[config.mk]
export PLATFORM = ihp-sg13g2
export DESIGN_NAME = song_sequencer_flat
export DESIGN_NICKNAME = d
export VERILOG_FILES = /design/src/rtl/song_sequencer_if.sv /design/src/rtl/song_sequencer.sv /design/src/flat_wrapper.sv
export SDC_FILE = /design/constraint.sdc
export NUM_CORES = 1
export LEC_CHECK = 0
export ABC_CLOCK_PERIOD_IN_PS = 2100
export BUFFER_PORTS_ARGS = -buffer_cell sg13g2_buf_2
export CORE_MARGIN = 35
export CORE_UTILIZATION = 53
export CTS_BUF_LIST = sg13g2_buf_2 sg13g2_buf_4 sg13g2_buf_8
export CTS_CLUSTER_SIZE = 7
export DETAILED_ROUTE_END_ITERATION = 8
export PLACE_DENSITY = 0.77
export SLEW_MARGIN = 20
export SYNTH_ARGS = -nofsm -noshare
export SYNTH_HDL_FRONTEND = slang
export SYNTH_SLANG_ARGS = --single-unit
[constraint.sdc]
create_clock -name clk -period 2.1 [get_ports clk]
set_clock_uncertainty 0.2 [all_clocks]
set_input_delay 0.315 -clock clk [delete_from_list [all_inputs] [get_ports clk]]
set_output_delay 0.315 -clock clk [all_outputs]
set_load 0.01 [all_outputs]
[src/rtl/song_sequencer_if.sv]
// Signal bundle between the menu/state controller, the player buttons and song_sequencer.
// song_confirm is a one-cycle strobe. It is taken only while the sequencer is idle and
// state==MENU. There is no back-pressure, and every output is a level.
interface song_sequencer_if;
    logic [1:0] state;
    logic [1:0] song_confirm;
    logic       red_button;
    logic       blue_button;
    logic       yellow_button;
    logic       finish;
    logic [2:0] note_lanes;
    logic [5:0] beat_idx;
    logic [1:0] song_id;
    logic [7:0] score;
    logic [1:0] fsm_state;

    modport master (
        output state, song_confirm, red_button, blue_button, yellow_button,
        input  finish, note_lanes, beat_idx, song_id, score, fsm_state
    );

    modport slave (
        input  state, song_confirm, red_button, blue_button, yellow_button,
        output finish, note_lanes, beat_idx, song_id, score, fsm_state
    );
endinterface

[src/rtl/song_sequencer.sv]
// Steps a confirmed song's note pattern beat by beat, scores button hits and flags song end.
// Define SONG_SEQ_COUNTIN_EN to insert a 4-beat count-in between load and play.
module song_sequencer #(
    parameter int TICKS_PER_BEAT = 25000000,
    parameter int SONG1_LEN      = 16,
    parameter int SONG2_LEN      = 24,
    parameter int SONG3_LEN      = 32
) (
    input  logic             clk,
    input  logic             rst,
    song_sequencer_if.slave  bus
);

    localparam logic [1:0]  CTRL_START  = 2'd0;
    localparam logic [1:0]  CTRL_MENU   = 2'd1;
    localparam logic [1:0]  CTRL_FINISH = 2'd3;
    localparam logic [25:0] TICK_LAST   = 26'(TICKS_PER_BEAT - 1);

`ifdef SONG_SEQ_COUNTIN_EN
    typedef enum logic [1:0] {
        S_IDLE    = 2'd0,
        S_PLAY    = 2'd1,
        S_DONE    = 2'd2,
        S_COUNTIN = 2'd3
    } fsm_t;
`else
    typedef enum logic [1:0] {
        S_IDLE = 2'd0,
        S_PLAY = 2'd1,
        S_DONE = 2'd2
    } fsm_t;
`endif

    fsm_t        state_q;
    fsm_t        state_d;
    logic [25:0] tick_q;
    logic [5:0]  beat_q;
    logic [1:0]  song_q;
    logic [7:0]  score_q;
    logic [2:0]  hit_mask_q;
    logic [2:0]  btn_prev_q;
    logic        finish_q;
    logic        fresh_q;
`ifdef SONG_SEQ_COUNTIN_EN
    logic [1:0]  count_q;
`endif

    logic [2:0]  btn_now;
    logic [2:0]  btn_rise;
    logic [2:0]  song_lanes;
    logic [2:0]  lanes;
    logic [2:0]  hits;
    logic [1:0]  hit_cnt;
    logic [8:0]  score_sum;
    logic [7:0]  score_next;
    logic [5:0]  last_beat;
    logic        tick_last;
    logic        ticking;
    logic        load_req;
    logic        abort_req;

    assign btn_now   = {bus.yellow_button, bus.blue_button, bus.red_button};
    assign btn_rise  = btn_now & ~btn_prev_q;
    assign tick_last = (tick_q == TICK_LAST);
    assign load_req  = (state_q == S_IDLE) && (bus.state == CTRL_MENU) &&
                       (bus.song_confirm != 2'd0);
    // The controller's state input trails a load by one cycle, so the first cycle after a load never aborts.
    assign abort_req = !fresh_q &&
                       ((bus.state == CTRL_START) || (bus.state == CTRL_MENU));

`ifdef SONG_SEQ_COUNTIN_EN
    assign ticking = (state_q == S_PLAY) || (state_q == S_COUNTIN);
`else
    assign ticking = (state_q == S_PLAY);
`endif

    always_comb begin
        song_lanes = 3'b000;
        case (song_q)
            2'd1:    song_lanes = 3'b001 << (beat_q % 6'd3);
            2'd2:    song_lanes = beat_q[0] ? 3'b010 : 3'b101;
            2'd3:    song_lanes = (beat_q[2:0] == 3'd0) ? 3'b111 : beat_q[2:0];
            default: song_lanes = 3'b000;
        endcase
    end

    always_comb begin
        lanes = 3'b000;
        if (state_q == S_PLAY) begin
            lanes = song_lanes;
        end
`ifdef SONG_SEQ_COUNTIN_EN
        else if ((state_q == S_COUNTIN) && !count_q[0]) begin
            lanes = 3'b111;
        end
`endif
    end

    always_comb begin
        last_beat = 6'd0;
        case (song_q)
            2'd1:    last_beat = 6'(SONG1_LEN - 1);
            2'd2:    last_beat = 6'(SONG2_LEN - 1);
            2'd3:    last_beat = 6'(SONG3_LEN - 1);
            default: last_beat = 6'd0;
        endcase
    end

    // Edges on a boundary cycle still score against the outgoing beat's lanes.
    assign hits       = (state_q == S_PLAY) ? (btn_rise & song_lanes & ~hit_mask_q) : 3'b000;
    assign hit_cnt    = {1'b0, hits[0]} + {1'b0, hits[1]} + {1'b0, hits[2]};
    assign score_sum  = {1'b0, score_q} + {7'd0, hit_cnt};
    assign score_next = score_sum[8] ? 8'hFF : score_sum[7:0];

    always_ff @(posedge clk or negedge rst) begin
        if (!rst) begin
            state_q <= S_IDLE;
        end else begin
            state_q <= state_d;
        end
    end

    always_comb begin
        state_d = state_q;
        case (state_q)
            S_IDLE: begin
                if (load_req) begin
`ifdef SONG_SEQ_COUNTIN_EN
                    state_d = S_COUNTIN;
`else
                    state_d = S_PLAY;
`endif
                end
            end
            S_PLAY: begin
                if (abort_req) begin
                    state_d = S_IDLE;
                end else if (tick_last && (beat_q == last_beat)) begin
                    state_d = S_DONE;
                end
            end
            S_DONE: begin
                if (abort_req || (bus.state == CTRL_FINISH)) begin
                    state_d = S_IDLE;
                end
            end
`ifdef SONG_SEQ_COUNTIN_EN
            S_COUNTIN: begin
                if (abort_req) begin
                    state_d = S_IDLE;
                end else if (tick_last && (count_q == 2'd3)) begin
                    state_d = S_PLAY;
                end
            end
`endif
            default: state_d = S_IDLE;
        endcase
    end

    always_ff @(posedge clk or negedge rst) begin
        if (!rst) begin
            tick_q     <= '0;
            beat_q     <= '0;
            song_q     <= '0;
            score_q    <= '0;
            hit_mask_q <= '0;
            btn_prev_q <= '0;
            finish_q   <= 1'b0;
            fresh_q    <= 1'b0;
`ifdef SONG_SEQ_COUNTIN_EN
            count_q    <= '0;
`endif
        end else begin
            btn_prev_q <= btn_now;
            fresh_q    <= load_req;
            if (load_req) begin
                song_q     <= bus.song_confirm;
                beat_q     <= '0;
                tick_q     <= '0;
                score_q    <= '0;
                hit_mask_q <= '0;
                finish_q   <= 1'b0;
`ifdef SONG_SEQ_COUNTIN_EN
                count_q    <= '0;
`endif
            end else begin
                if (state_q == S_PLAY) begin
                    score_q    <= score_next;
                    hit_mask_q <= tick_last ? 3'b000 : (hit_mask_q | hits);
                end
                if (state_d == S_IDLE) begin
                    tick_q   <= '0;
                    finish_q <= 1'b0;
                end else if (ticking) begin
                    tick_q <= tick_last ? 26'd0 : tick_q + 26'd1;
                end
                if ((state_q == S_PLAY) && (state_d == S_PLAY) && tick_last) begin
                    beat_q <= beat_q + 6'd1;
                end
                if ((state_q == S_PLAY) && (state_d == S_DONE)) begin
                    finish_q <= 1'b1;
                end
`ifdef SONG_SEQ_COUNTIN_EN
                if ((state_q == S_COUNTIN) && tick_last) begin
                    count_q <= count_q + 2'd1;
                end
`endif
            end
        end
    end

    assign bus.finish     = finish_q;
    assign bus.note_lanes = lanes;
    assign bus.beat_idx   = beat_q;
    assign bus.song_id    = song_q;
    assign bus.score      = score_q;
    assign bus.fsm_state  = state_q;

endmodule

[src/flat_wrapper.sv]
// flat-port wrapper written by rule: the top's interface ports become plain ports
module song_sequencer_flat 
#(
    parameter int TICKS_PER_BEAT = 25000000,
    parameter int SONG1_LEN      = 16,
    parameter int SONG2_LEN      = 24,
    parameter int SONG3_LEN      = 32
)
  (clk, rst, bus_state, bus_song_confirm, bus_red_button, bus_blue_button, bus_yellow_button, bus_finish, bus_note_lanes, bus_beat_idx, bus_song_id, bus_score, bus_fsm_state);
  song_sequencer_if bus_i ();
  input  logic clk;
  input  logic rst;
  input wire logic [$bits(bus_i.state)-1:0] bus_state;
  input wire logic [$bits(bus_i.song_confirm)-1:0] bus_song_confirm;
  input wire logic [$bits(bus_i.red_button)-1:0] bus_red_button;
  input wire logic [$bits(bus_i.blue_button)-1:0] bus_blue_button;
  input wire logic [$bits(bus_i.yellow_button)-1:0] bus_yellow_button;
  output wire logic [$bits(bus_i.finish)-1:0] bus_finish;
  output wire logic [$bits(bus_i.note_lanes)-1:0] bus_note_lanes;
  output wire logic [$bits(bus_i.beat_idx)-1:0] bus_beat_idx;
  output wire logic [$bits(bus_i.song_id)-1:0] bus_song_id;
  output wire logic [$bits(bus_i.score)-1:0] bus_score;
  output wire logic [$bits(bus_i.fsm_state)-1:0] bus_fsm_state;
  assign bus_i.state = bus_state;
  assign bus_i.song_confirm = bus_song_confirm;
  assign bus_i.red_button = bus_red_button;
  assign bus_i.blue_button = bus_blue_button;
  assign bus_i.yellow_button = bus_yellow_button;
  assign bus_finish = bus_i.finish;
  assign bus_note_lanes = bus_i.note_lanes;
  assign bus_beat_idx = bus_i.beat_idx;
  assign bus_song_id = bus_i.song_id;
  assign bus_score = bus_i.score;
  assign bus_fsm_state = bus_i.fsm_state;
  song_sequencer #(.TICKS_PER_BEAT(TICKS_PER_BEAT), .SONG1_LEN(SONG1_LEN), .SONG2_LEN(SONG2_LEN), .SONG3_LEN(SONG3_LEN)) u_core (.clk(clk), .rst(rst), .bus(bus_i));
endmodule
==> summary.txt, run 1 <==
Critical path
  – CP endpoint kind: flip-flop
  – Crit path from: u_core.bus.beat_idx[3]
  – Setup crit start kind: flip-flop
  – CP max FO: 6
  – CP Buf/Inv Count: 4
  – Critical path type: reg2reg
  – Crit-path max cell delay: 230 ps
  – Worst EP arrival: 2050 ps
  – CP cell instances: nor2b_2 > buf_2 > nand3_1 > a21oi_1 > a221oi_1 > a21o_1 > buf_1 > a221oi_1 > buf_1 > a21o_1 > a221oi_1 > buf_2 > nand2b_1 > a221oi_1
  – Critical Path RT: 2000 ps
  – Slowest-stage cell, CP: dfrbpq_2
  – Delay-heaviest family, CP: compound AO/OA/AOI/OAI gates
  – Crit Reg-Reg Startpoint: u_core.bus.beat_idx[3]
  – Most used cell, CP: a221oi_1

Synth
  – Syn_nets: 441
  – Yosys warns: 1
  – Post-synthesis instance total: 432
  – Sequential-to-total area share from yosys stat: 40.58%
  – Post-synth top area share: 40.58%
  – Post-synthesis mux area share: 1.214%
  – Synth cell count leaders: o21ai_1, dfrbpq_1, nor2_1, nand2_1, nand3_1
  – Most frequent cell after synthesis: o21ai_1
  – Post-synth top flop: dfrbpq_1
  – Simple-gate share of the synthesized area: 29.57%
  – Largest family of logic cells by synthesized area: simple AND/OR/NAND/NOR gates
  – Synth Register Bits: 52
  – Count of cell types in the netlist: 39
  – Largest cells by area after synthesis: dfrbpq_1, o21ai_1, nor2_1, nand3_1, a21oi_1
  – Synth area leader: dfrbpq_1
  – Mapped cell area: 6278 µm²
  – Synthesized area per cell: 14.53 µm²
  – Compound-Gate Fraction of Synth Area: 17.25%
  – Post-synthesis xor/xnor area fraction: 2.543%

Pwr
  – Internal power: 1.640 mW
  – Sw power: 0.3638 mW
  – Leakage: 312.1 nW
  – Overall power: 2.004 mW
  – Peak supply drop: 4223 µV
  – Seq pwr share: 70.7%
  – Pwr Density: 287.4 nW/µm²
  – Clk pwr share: 18.5%
  – Combinational share of power: 10.8%
  – Switch share: 18.16%

Global route
  – Number of global-route vias before repair: 3150
  – Initial antenna violation count: 0
  – GRT overflow: 0
  – GRT Util Overall: 5.086%
  – Largest net degree at the start of global routing: 9
  – Global-route wire length before repair: 19270 µm

Floorplanning
  – Core Region: 11480 µm²
  – Die area: 31980 µm²
  – Die Height: 178.8 µm
  – Die X: 178.8 µm
  – I/O Pins: 31
  – Rows: 28
  – Tap cells: 0
  – Initial core utilization: 54.68%

Timing
  – Fin Setup TNS: -156.4 ps
  – Setup repair after global routing missed its margin: true
  – Hold Worst Slack: 74.98 ps
  – Endpoints failing hold: 0
  – Period utilization: 102.4%
  – Max Slew Vio Count: 0
  – Final WS setup: -50.00 ps
  – Worst slew margin: 85.81%
  – Final setup vio count: 7
  – Actual slew at the worst max-slew pin: 355.7 ps
  – Post-layout minimum cycle time: 2150 ps
  – FMAX: 465.1 MHz
  – Pins over their fanout limit: 0

Placed design
  – Number of port buffers: 30
  – RePlAce Congestion: 0.4846
  – Post-DP HPWL: 9441 µm
  – Post-Place Cells: 482

CTS
  – Worst-Skew Late Latency: 230 ps
  – CTS buffer count: 9
  – Htree depth: 3
  – Root buffer cell: buf_4
  – Clock tree buffer depth: 2
  – Clk slew on worst S/H paths: 50 ps
  – CTS sink cnt: 52
  – TritonCTS clock tree: done

Cells and area
  – Util after Layout: 60.73%
  – Ant diodes: 0
  – Share of post-route cells with drive strength above 1: 15.80%
  – Reg area: 2556 µm²
  – Layout Nets: 526
  – Multi-input logic area: 3231 µm²
  – Area growth from synthesis to layout: 11.07%
  – Fill cells: 621
  – Post-Layout Cell Count: 519

Routing
  – DR DRC count: 0
  – Post-DRT Antenna Nets: 0
  – DRT iter0 DRCs: 162
  – 1st-pass router iterations: 4
  – Vias: 3312
  – Total Wirelength: 12290 µm
  – Routed WL per cell: 23.67 µm
  – Vias per std cell: 6.382

Hold path
  – Min-Delay Path Class: in2reg
  – Min-delay src: bus_song_confirm[1]

Outcome
  – Failing checks: setup timing
  – Status: finished with violations

Flow run
  – Max capacitance violation total: 0
## routing by layer
metal / track usage (%) / up-vias / wire length [µm]
Metal1: - / 1715 / -
Metal2: 13.53 / 1506 / 6834
Metal3: 7.397 / 91 / 4902
Metal4: 0.08372 / 0 / 551
Metal5: 0 / - / 0
## cells in the final DEF (no fill, tap or decap), types with 7 or more instances in the layout
cell and count:
a21o_1 13, a21oi_1 28, a221oi_1 9, and2_1 13, buf_1 62, buf_2 36
buf_4 11, dfrbpq_1 47, inv_1 24, nand2_1 36, nand2b_1 16, nand3_1 30
nand4_1 9, nor2_1 38, nor2b_1 7, nor2b_2 8, nor3_1 10, o21ai_1 53
xnor2_1 10
## state kept, by name (all words and copies together), names as in the netlist
signal	flops
u_core.btn_prev_q	3
u_core.bus.beat_idx	6
u_core.bus.finish	1
u_core.bus.fsm_state	2
u_core.bus.score	8
u_core.bus.song_id	2
u_core.fresh_q	1
u_core.hit_mask_q	3
u_core.tick_q	26
## power groups by stage
stage | Clock (mW) | Sequential [mW] | Combinational [mW]
3_3_place_gp | 0 | 1.43 | 0.205
3_5_place_dp | 0 | 1.44 | 0.210
5_1_grt | 0.421 | 1.42 | 0.241
2_1_floorplan | 0 | 1.42 | 0.163
6_report | 0.370 | 1.42 | 0.217
4_1_cts | 0.380 | 1.42 | 0.216
## cell type report
| cell class | instances | share of cell area [%] |
|---|---|---|
| clock inverters | 4 | 0.3123 |
| repair buffers | 105 | 12.93 |
| multi-input cells | 326 | 46.34 |
| flip-flops and latches | 52 | 36.66 |
| inverters | 23 | 1.874 |
| clock buffers | 9 | 1.874 |
## cells by family after synthesis
logic type,Yosys count
flops,52
buf+inv,54
xor+xnor,11
compound gates,108
mux,4
simple gates,203
## tightest hold or removal path, stage by stage
cell     delay [ps]
buf_2            70
nand2_1          40
o21ai_1          40
## worst paths after layout
path | depth (start not counted) | slack (ps) | end
max in group asynchronous | 3 | 1070 | u_core.tick_q[14]
worst min-delay path | 3 | 70 | u_core.bus.song_id[1]
worst max-delay path | 14 | -50 | u_core.bus.score[4]
min in group asynchronous | 1 | 120 | u_core.bus.score[2]
worst max register to register | 14 | -50 | u_core.bus.score[4]
worst min register to register | 2 | 100 | u_core.hit_mask_q[1]
## per-stage QoR
step / area (µm²) / worst slack (ps)
4_1_cts: 6751 / 1.872
2_1_floorplan: 6280 / 0.1477
3_5_place_dp: 6512 / -46.25
6_report: 6973 / -50.00
3_3_place_gp: 6512 / 1.386
5_1_grt: 6973 / -149.7
## timing repair
item | CTS | global route
pin swaps | 6 | 14
endpoints found under the setup margin | 5 | 13
gates resized for setup | 4 | 18
setup buffers | 3 | 18
endpoints found under the hold margin | 3 | 0
hold buffers | 3 | 0
(Power assumes the default switching activity.)
==> run 2: changes to the inputs <==
--- a/config.mk
+++ b/config.mk
@@ -7,6 +7,7 @@
 export LEC_CHECK = 0
 export ABC_CLOCK_PERIOD_IN_PS = 2100
 export BUFFER_PORTS_ARGS = -buffer_cell sg13g2_buf_2
+export CORE_ASPECT_RATIO = 0.6
 export CORE_MARGIN = 35
 export CORE_UTILIZATION = 53
 export CTS_BUF_LIST = sg13g2_buf_2 sg13g2_buf_4 sg13g2_buf_8
==> constraint.sdc (replaced) <==
create_clock -name clk -period 2.1 [get_ports clk]
set_clock_uncertainty 0.2 [all_clocks]
set_input_delay 0.315 -clock clk [delete_from_list [all_inputs] [get_ports clk]]
set_output_delay 0.315 -clock clk [all_outputs]
set_load 0.1 [all_outputs]
==> run 2 against run 1 <==
- the run still ends with setup timing unresolved
- worst setup slack gained 13 ps
- die area grew 1.6%
- combinational power grew 62%
- critical endpoint is now u_core.bus.score[2]
- register-to-register slack is essentially flat
- clock power grew 64%
- final area grew 2.9%
- fmax grew 0.60%
- sequential power is essentially flat
- sequential share of layout area shrank 0.99 points
- hold slack lost 46 ps
- power grew 19%
==> summary.txt, run 2 (synthesis results as in run 1) <==
Outcome
  – Status: finished with violations
  – Failing checks: setup timing

Cells and area
  – Most frequent cells in the layout: buf_1, o21ai_1, dfrbpq_1
  – Reg area: 2558 µm² (about the same)
  – Multi-input logic area: 3246 µm² (+0.45%)
  – Layout Nets: 529 (+0.57%)
  – Ant diodes: 0 (unchanged)
  – Fill cells: 574 (-7.6%)
  – Largest register by flop count: u_core.tick_q
  – Area growth from synthesis to layout: 14.25%
  – Post-Layout Cell Count: 525 (+1.2%)
  – Max reg flops: 26 (unchanged)
  – Share of post-route cells with drive strength above 1: 16.95% (+1.2 points)
  – Most frequent standard cell in the layout excluding fill and tap cells: buf_1
  – Util after Layout: 64.47% (+3.7 points)

Floorplanning
  – Die area: 32480 µm² (+1.6%)
  – Tap cells: 0 (unchanged)
  – I/O Pins: 31 (unchanged)
  – Die X: 210.5 µm (+18%)
  – Rows: 21 (-25%)
  – Die Height: 154.3 µm (-14%)
  – Initial core utilization: 56.43% (+1.7 points)
  – Core Region: 11130 µm² (-3.1%)

CTS
  – CTS sink cnt: 52 (unchanged)
  – CTS buffer count: 9 (unchanged)
  – Clk slew on worst S/H paths: 30 ps (-20 ps)
  – Root buffer cell: buf_8
  – Htree depth: 3 (unchanged)
  – Hold Buf Count CTS: 0 (-3)
  – Clock tree buffer depth: 2 (unchanged)
  – TritonCTS clock tree: done
  – Worst-Skew Late Latency: 180 ps (-50 ps)

Timing
  – Pins over their fanout limit: 0 (unchanged)
  – Setup repair after global routing missed its margin: true
  – Endpoints failing hold: 0 (unchanged)
  – Max Slew Vio Count: 0 (unchanged)
  – Post-layout minimum cycle time: 2137 ps (-12.82 ps)
  – Fin Setup TNS: -116.9 ps (+39.53 ps)
  – Actual slew at the worst max-slew pin: 349.5 ps (-6.201 ps)
  – Final WS setup: -37.19 ps (+12.82 ps)
  – Period utilization: 101.8% (-0.61 points)
  – FMAX: 467.9 MHz (+0.60%)
  – Worst slew margin: 86.06% (+0.25 points)
  – Final setup vio count: 5 (-2)

Critical path
  – CP endpoint kind: flip-flop
  – Crit Reg-Reg Startpoint: u_core.bus.beat_idx[3]
  – Worst EP arrival: 1990 ps (-60 ps)
  – FF-to-FF End: u_core.bus.score[2]
  – Setup crit start kind: flip-flop
  – Slowest-stage cell, CP: or4_1
  – CP cell instances: nor2b_2 > a22oi_1 > nor3_2 > or4_1 > a221oi_1 > nand3_1 > buf_4 > buf_1 > o21ai_1 > nand4_1 > buf_4 > and3_1 > nor3_2
  – Depth of the most critical reg-to-reg path: 13 (-1)
  – CP max FO: 8 (+2)
  – Critical Path RT: 1950 ps (-50 ps)
  – Crit-path max cell delay: 230 ps (about the same)
  – Critical path type: reg2reg
  – Setup slack, reg-to-reg: -40 ps (about the same)

Pwr
  – Leakage: 285.5 nW (-8.5%)
  – Peak supply drop: 9503 µV (+130%)
  – Pwr Density: 332.4 nW/µm² (+16%)

Global route
  – Initial antenna violation count: 0 (unchanged)
  – GRT Util Overall: 5.315% (+0.23 points)
  – Number of global-route vias before repair: 3415 (+8.4%)
  – Global-route wire length before repair: 20760 µm (+7.7%)
  – Largest net degree at the start of global routing: 9 (unchanged)
  – GRT overflow: 0 (unchanged)

Placed design
  – Post-Place Cells: 486 (+0.83%)
  – Post-DP HPWL: 10230 µm (+8.3%)
  – RePlAce Congestion: 0.4912 (+1.4%)
  – Post-Place Worst Slack: -117.3 ps (-71.07 ps)
  – Number of port buffers: 30 (unchanged)

Routing
  – Top Metal Used: Metal5
  – Vias: 3368 (+1.7%)
  – Metal3 routed WL: 6758 µm (+38%)
  – DR DRC count: 0 (unchanged)
  – DRT iter0 DRCs: 339 (+110%)
  – Total Wirelength: 13480 µm (+9.7%)
  – Post-DRT Antenna Nets: 0 (unchanged)
  – Metal2 wire length: 6267 µm (-8.3%)
  – Vias per std cell: 6.415 (+0.53%)
  – Routed WL per cell: 25.67 µm (+8.4%)
  – 1st-pass router iterations: 4 (unchanged)
  – Routed Metal4 length: 444 µm (-19%)

Hold path
  – Worst Hold Depth: 1 (-2)
  – Min-Delay Path Class: in2reg
  – Min-delay src: bus_red_button
  – Hold Crit Endpoint: u_core.btn_prev_q[0]

Flow run
  – Max capacitance violation total: 0 (unchanged)
==> run 2: cell count changes in the layout (fill, tap and decap cells not counted), sizes merged <==
cell and change:
dlygate4sd3 -3, buf +9
==> run 2: how the worst max path moves through the flow <==
stage	startpoint	to	slack, ps	cells past startpoint
finish	u_core.bus.beat_idx[3]	u_core.bus.score[2]	-40	13
global placement	u_core.bus.beat_idx[2]	u_core.bus.score[3]	-4	10
CTS	u_core.bus.beat_idx[3]	u_core.bus.score[4]	20	13
floorplan	u_core.bus.beat_idx[1]	u_core.bus.score[3]	-150	11
global route	u_core.bus.beat_idx[3]	u_core.bus.score[4]	-170	12
detailed placement	u_core.bus.beat_idx[4]	u_core.bus.score[3]	-120	10
==> run 2: where the power goes <==
group	switching, mW	internal [mW]
Clock	0.260	0.349
Combinational	0.238	0.115
Sequential	0.0303	1.39
Total	0.528	1.86
==> run 2: layout make-up <==
class	count	share of cell area, %
inverters	23	1.771
clock buffers	12	3.339
repair buffers	108	13.66
clock inverters	4	0.3036
multi-input cells	326	45.26
flip-flops and latches	52	35.67
==> run 2: stage by stage <==
stage          hold WS, ps  instance area, µm²  power (mW)
3_5_place_dp         83.01                6661       1.776
2_1_floorplan        66.16                6305       1.685
6_report             28.78                7172       2.384
5_1_grt              5.056                7172       2.453
3_3_place_gp         80.89                6661       1.769
4_1_cts              14.44                7009       2.388
==> run 2: routing by layer <==
| metal | global-route usage, % | vias to the layer above |
|---|---|---|
| Metal1 | - | 1722 |
| Metal5 | 0 | - |
| Metal2 | 11.52 | 1549 |
| Metal4 | 0 | 2 |
| Metal3 | 9.862 | 95 |
==> run 2: worst max-delay path, delay by kind of cell (launching register included) <==
family	cells	cell delay (ps)
simple gates	7	820
compound gates	3	470
buf+inv	3	310
flops	1	220
==> run 2: repair_timing <==
| item | 4_1_cts | 5_1_grt |
|---|---|---|
| pin swaps | 6 | 24 |
| setup buffers | 9 | 17 |
| resized for setup | 2 | 11 |
| cloned | 0 | 0 |
| endpoints found under the hold margin | 0 | 0 |
| endpoints found under the setup margin | 8 | 11 |
==> run 3: changes to the inputs <==
--- a/config.mk
+++ b/config.mk
@@ -13,6 +13,8 @@
 export CTS_BUF_LIST = sg13g2_buf_2 sg13g2_buf_4 sg13g2_buf_8
 export CTS_CLUSTER_SIZE = 7
 export DETAILED_ROUTE_END_ITERATION = 8
+export GPL_TIMING_DRIVEN = 1
+export MAX_ROUTING_LAYER = Metal4
 export PLACE_DENSITY = 0.77
 export SLEW_MARGIN = 20
 export SYNTH_ARGS = -nofsm -noshare
==> run 3 against run 2 <==
- the flow still finishes with violations (setup timing)
- register-to-register slack about the same
- final cell count is the same
- combinational power is essentially flat
- clock-buffer cell count is the same
- largest cell class unchanged
- largest power group unchanged
==> summary.txt, run 3 (synthesis results as in run 1) <==
Critical path
  – Crit-path max cell delay: 230 ps (about the same)
  – CP Buf/Inv Count: 2 (-1)
  – Slowest-stage cell, CP: dfrbpq_2
  – Critical path type: reg2reg
  – Delay-heaviest family, CP: compound AO/OA/AOI/OAI gates
  – CP endpoint kind: flip-flop
  – CP cell instances: nor2b_2 > a22oi_1 > o21ai_1 > a221oi_1 > a21o_1 > a221oi_1 > buf_2 > and4_1 > a221oi_1 > buf_2 > nand2b_1 > a221oi_1
  – CP max FO: 8 (unchanged)
  – Critical Path RT: 1940 ps (about the same)
  – Worst EP arrival: 1990 ps (about the same)
  – Setup crit start kind: flip-flop
  – Most used cell, CP: a221oi_1

Routing
  – Vias per std cell: 6.387 (-0.45%)
  – Post-DRT Antenna Nets: 0 (unchanged)
  – Total Wirelength: 13430 µm (-0.35%)
  – Routed WL per cell: 25.58 µm (-0.35%)
  – 1st-pass router iterations: 4 (unchanged)
  – DR DRC count: 0 (unchanged)
  – Vias: 3353 (-0.45%)
  – DRT iter0 DRCs: 318 (-6.2%)

Timing
  – Final setup vio count: 6 (+1)
  – Pins over their fanout limit: 0 (unchanged)
  – Actual slew at the worst max-slew pin: 337.9 ps (-11.58 ps)
  – Endpoints failing hold: 0 (unchanged)
  – Worst slew margin: 86.52% (+0.46 points)
  – Final WS setup: -44.17 ps (-6.983 ps)
  – Period utilization: 102.1% (+0.33 points)
  – Max Slew Vio Count: 0 (unchanged)
  – FMAX: 466.4 MHz (-0.33%)
  – Post-layout minimum cycle time: 2144 ps (+6.983 ps)
  – Setup repair after global routing missed its margin: true

CTS
  – Clock tree buffer depth: 2 (unchanged)
  – TritonCTS clock tree: done
  – CTS sink cnt: 52 (unchanged)
  – CTS buffer count: 9 (unchanged)
  – Clk slew on worst S/H paths: 30 ps (about the same)
  – Htree depth: 3 (unchanged)
  – Worst-Skew Late Latency: 180 ps (about the same)
  – Root buffer cell: buf_8

Global route
  – Global routing usage on Metal3: 9.841% (-0.021 points)
  – GRT overflow: 0 (unchanged)
  – Metal4 Track Usage GR: 0% (unchanged)
  – Metal2 Usage GRT: 11.49% (-0.027 points)
  – Most used routing layer: Metal2
  – Largest net degree at the start of global routing: 9 (unchanged)
  – Number of global-route vias before repair: 3432 (+0.50%)
  – GRT Util Overall: 7.338% (+2.0 points)
  – Initial antenna violation count: 0 (unchanged)
  – Global-route wire length before repair: 20780 µm (+0.11%)

Floorplanning
  – I/O Pins: 31 (unchanged)
  – Die area: 32480 µm² (unchanged)
  – Initial core utilization: 56.43% (unchanged)
  – Core Region: 11130 µm² (unchanged)
  – Die Height: 154.3 µm (unchanged)
  – Rows: 21 (unchanged)
  – Die X: 210.5 µm (unchanged)
  – Tap cells: 0 (unchanged)

Pwr
  – Seq pwr share: 59.6% (about the same)
  – Internal power: 1.856 mW (about the same)
  – Sw power: 0.5297 mW (+0.40%)
  – Peak supply drop: 9520 µV (+0.18%)
  – Combinational share of power: 14.8% (about the same)
  – Leakage: 285.5 nW (unchanged)
  – Pwr Density: 332.6 nW/µm² (about the same)
  – Clk pwr share: 25.6% (about the same)
  – Switch share: 22.20% (+0.068 points)
  – Overall power: 2.386 mW (about the same)

Cells and area
  – Util after Layout: 64.47% (unchanged)
  – Layout Nets: 529 (unchanged)
  – Fill cells: 574 (unchanged)
  – Post-Layout Cell Count: 525 (unchanged)
  – Max reg flops: 26 (unchanged)
  – Most frequent cells in the layout: buf_1, o21ai_1, dfrbpq_1
  – Most frequent standard cell in the layout excluding fill and tap cells: buf_1
  – Design area: 7172 µm² (unchanged)
  – Share of post-route cells with drive strength above 1: 16.95% (unchanged)
  – Ant diodes: 0 (unchanged)
  – Largest register by flop count: u_core.tick_q
  – Area growth from synthesis to layout: 14.25% (unchanged)

Outcome
  – Status: finished with violations
  – Failing checks: setup timing

Placed design
  – RePlAce Congestion: 0.5976 (+22%)
  – Post-DP HPWL: 10230 µm (unchanged)
  – Post-Place Cells: 486 (unchanged)
  – Post-Place Worst Slack: -117.3 ps (unchanged)
  – Dpl cell area: 6661 µm² (unchanged)
  – Number of port buffers: 30 (unchanged)

Flow run
  – Max capacitance violation total: 0 (unchanged)

Hold path
  – Min-Delay Path Class: in2reg
run 3: cell counts in the layout (fill, tap and decap cells not counted):
No cell type changed its count.
run 3: path summary, 6_finish.rpt:
kind | startpoint | depth (start not counted) | slack (ps) | to
worst max-delay path | u_core.bus.beat_idx[3] | 12 | -40 | u_core.bus.score[4]
worst min-delay path | bus_red_button | 1 | 30 | u_core.btn_prev_q[0]
worst max register to register | u_core.bus.beat_idx[3] | 12 | -40 | u_core.bus.score[4]
worst min register to register | u_core.tick_q[22] | 2 | 90 | u_core.tick_q[22]
max in group asynchronous | rst | 3 | 1050 | u_core.bus.beat_idx[0]
min in group asynchronous | rst | 1 | 150 | u_core.bus.score[0]
run 3: repair_timing:
| item | in CTS | in global routing |
|---|---|---|
| hold buffers | 0 | 0 |
| pin swaps | 6 | 24 |
| endpoints found under the setup margin | 8 | 11 |
| setup buffers | 9 | 17 |
| gates resized for setup | 2 | 11 |
run 3: layout make-up:
| type | count | area, µm² | share of cell area, % |
|---|---|---|---|
| repair buffers | 108 | 979.8 | 13.66 |
| flip-flops and latches | 52 | 2558 | 35.67 |
| clock buffers | 12 | 239.5 | 3.339 |
| multi-input cells | 326 | 3246 | 45.26 |
| clock inverters | 4 | 21.77 | 0.3036 |
| inverters | 23 | 127.0 | 1.771 |
run 3: power by group through the flow:
| stage | Sequential [mW] | Clock (mW) | Combinational, mW |
|---|---|---|---|
| global route | 1.43 | 0.650 | 0.376 |
| finish | 1.42 | 0.612 | 0.352 |
| floorplan | 1.49 | 0 | 0.192 |
| global placement | 1.43 | 0 | 0.335 |
| CTS | 1.42 | 0.617 | 0.349 |
| detailed placement | 1.43 | 0 | 0.341 |
run 3: through the flow:
step,hold WS (ps),TNS [ps]
2_1_floorplan,66.16,-553.6
3_3_place_gp,80.89,-3.694
3_5_place_dp,83.01,-442.6
4_1_cts,14.44,0
5_1_grt,5.056,-1097
6_report,28.61,-142.2
run 3: per-layer routing:
metal,vias to the layer above,routed length [µm]
Metal1,1723,-
Metal2,1544,6273
Metal3,86,6762
Metal4,0,393
Metal5,-,0
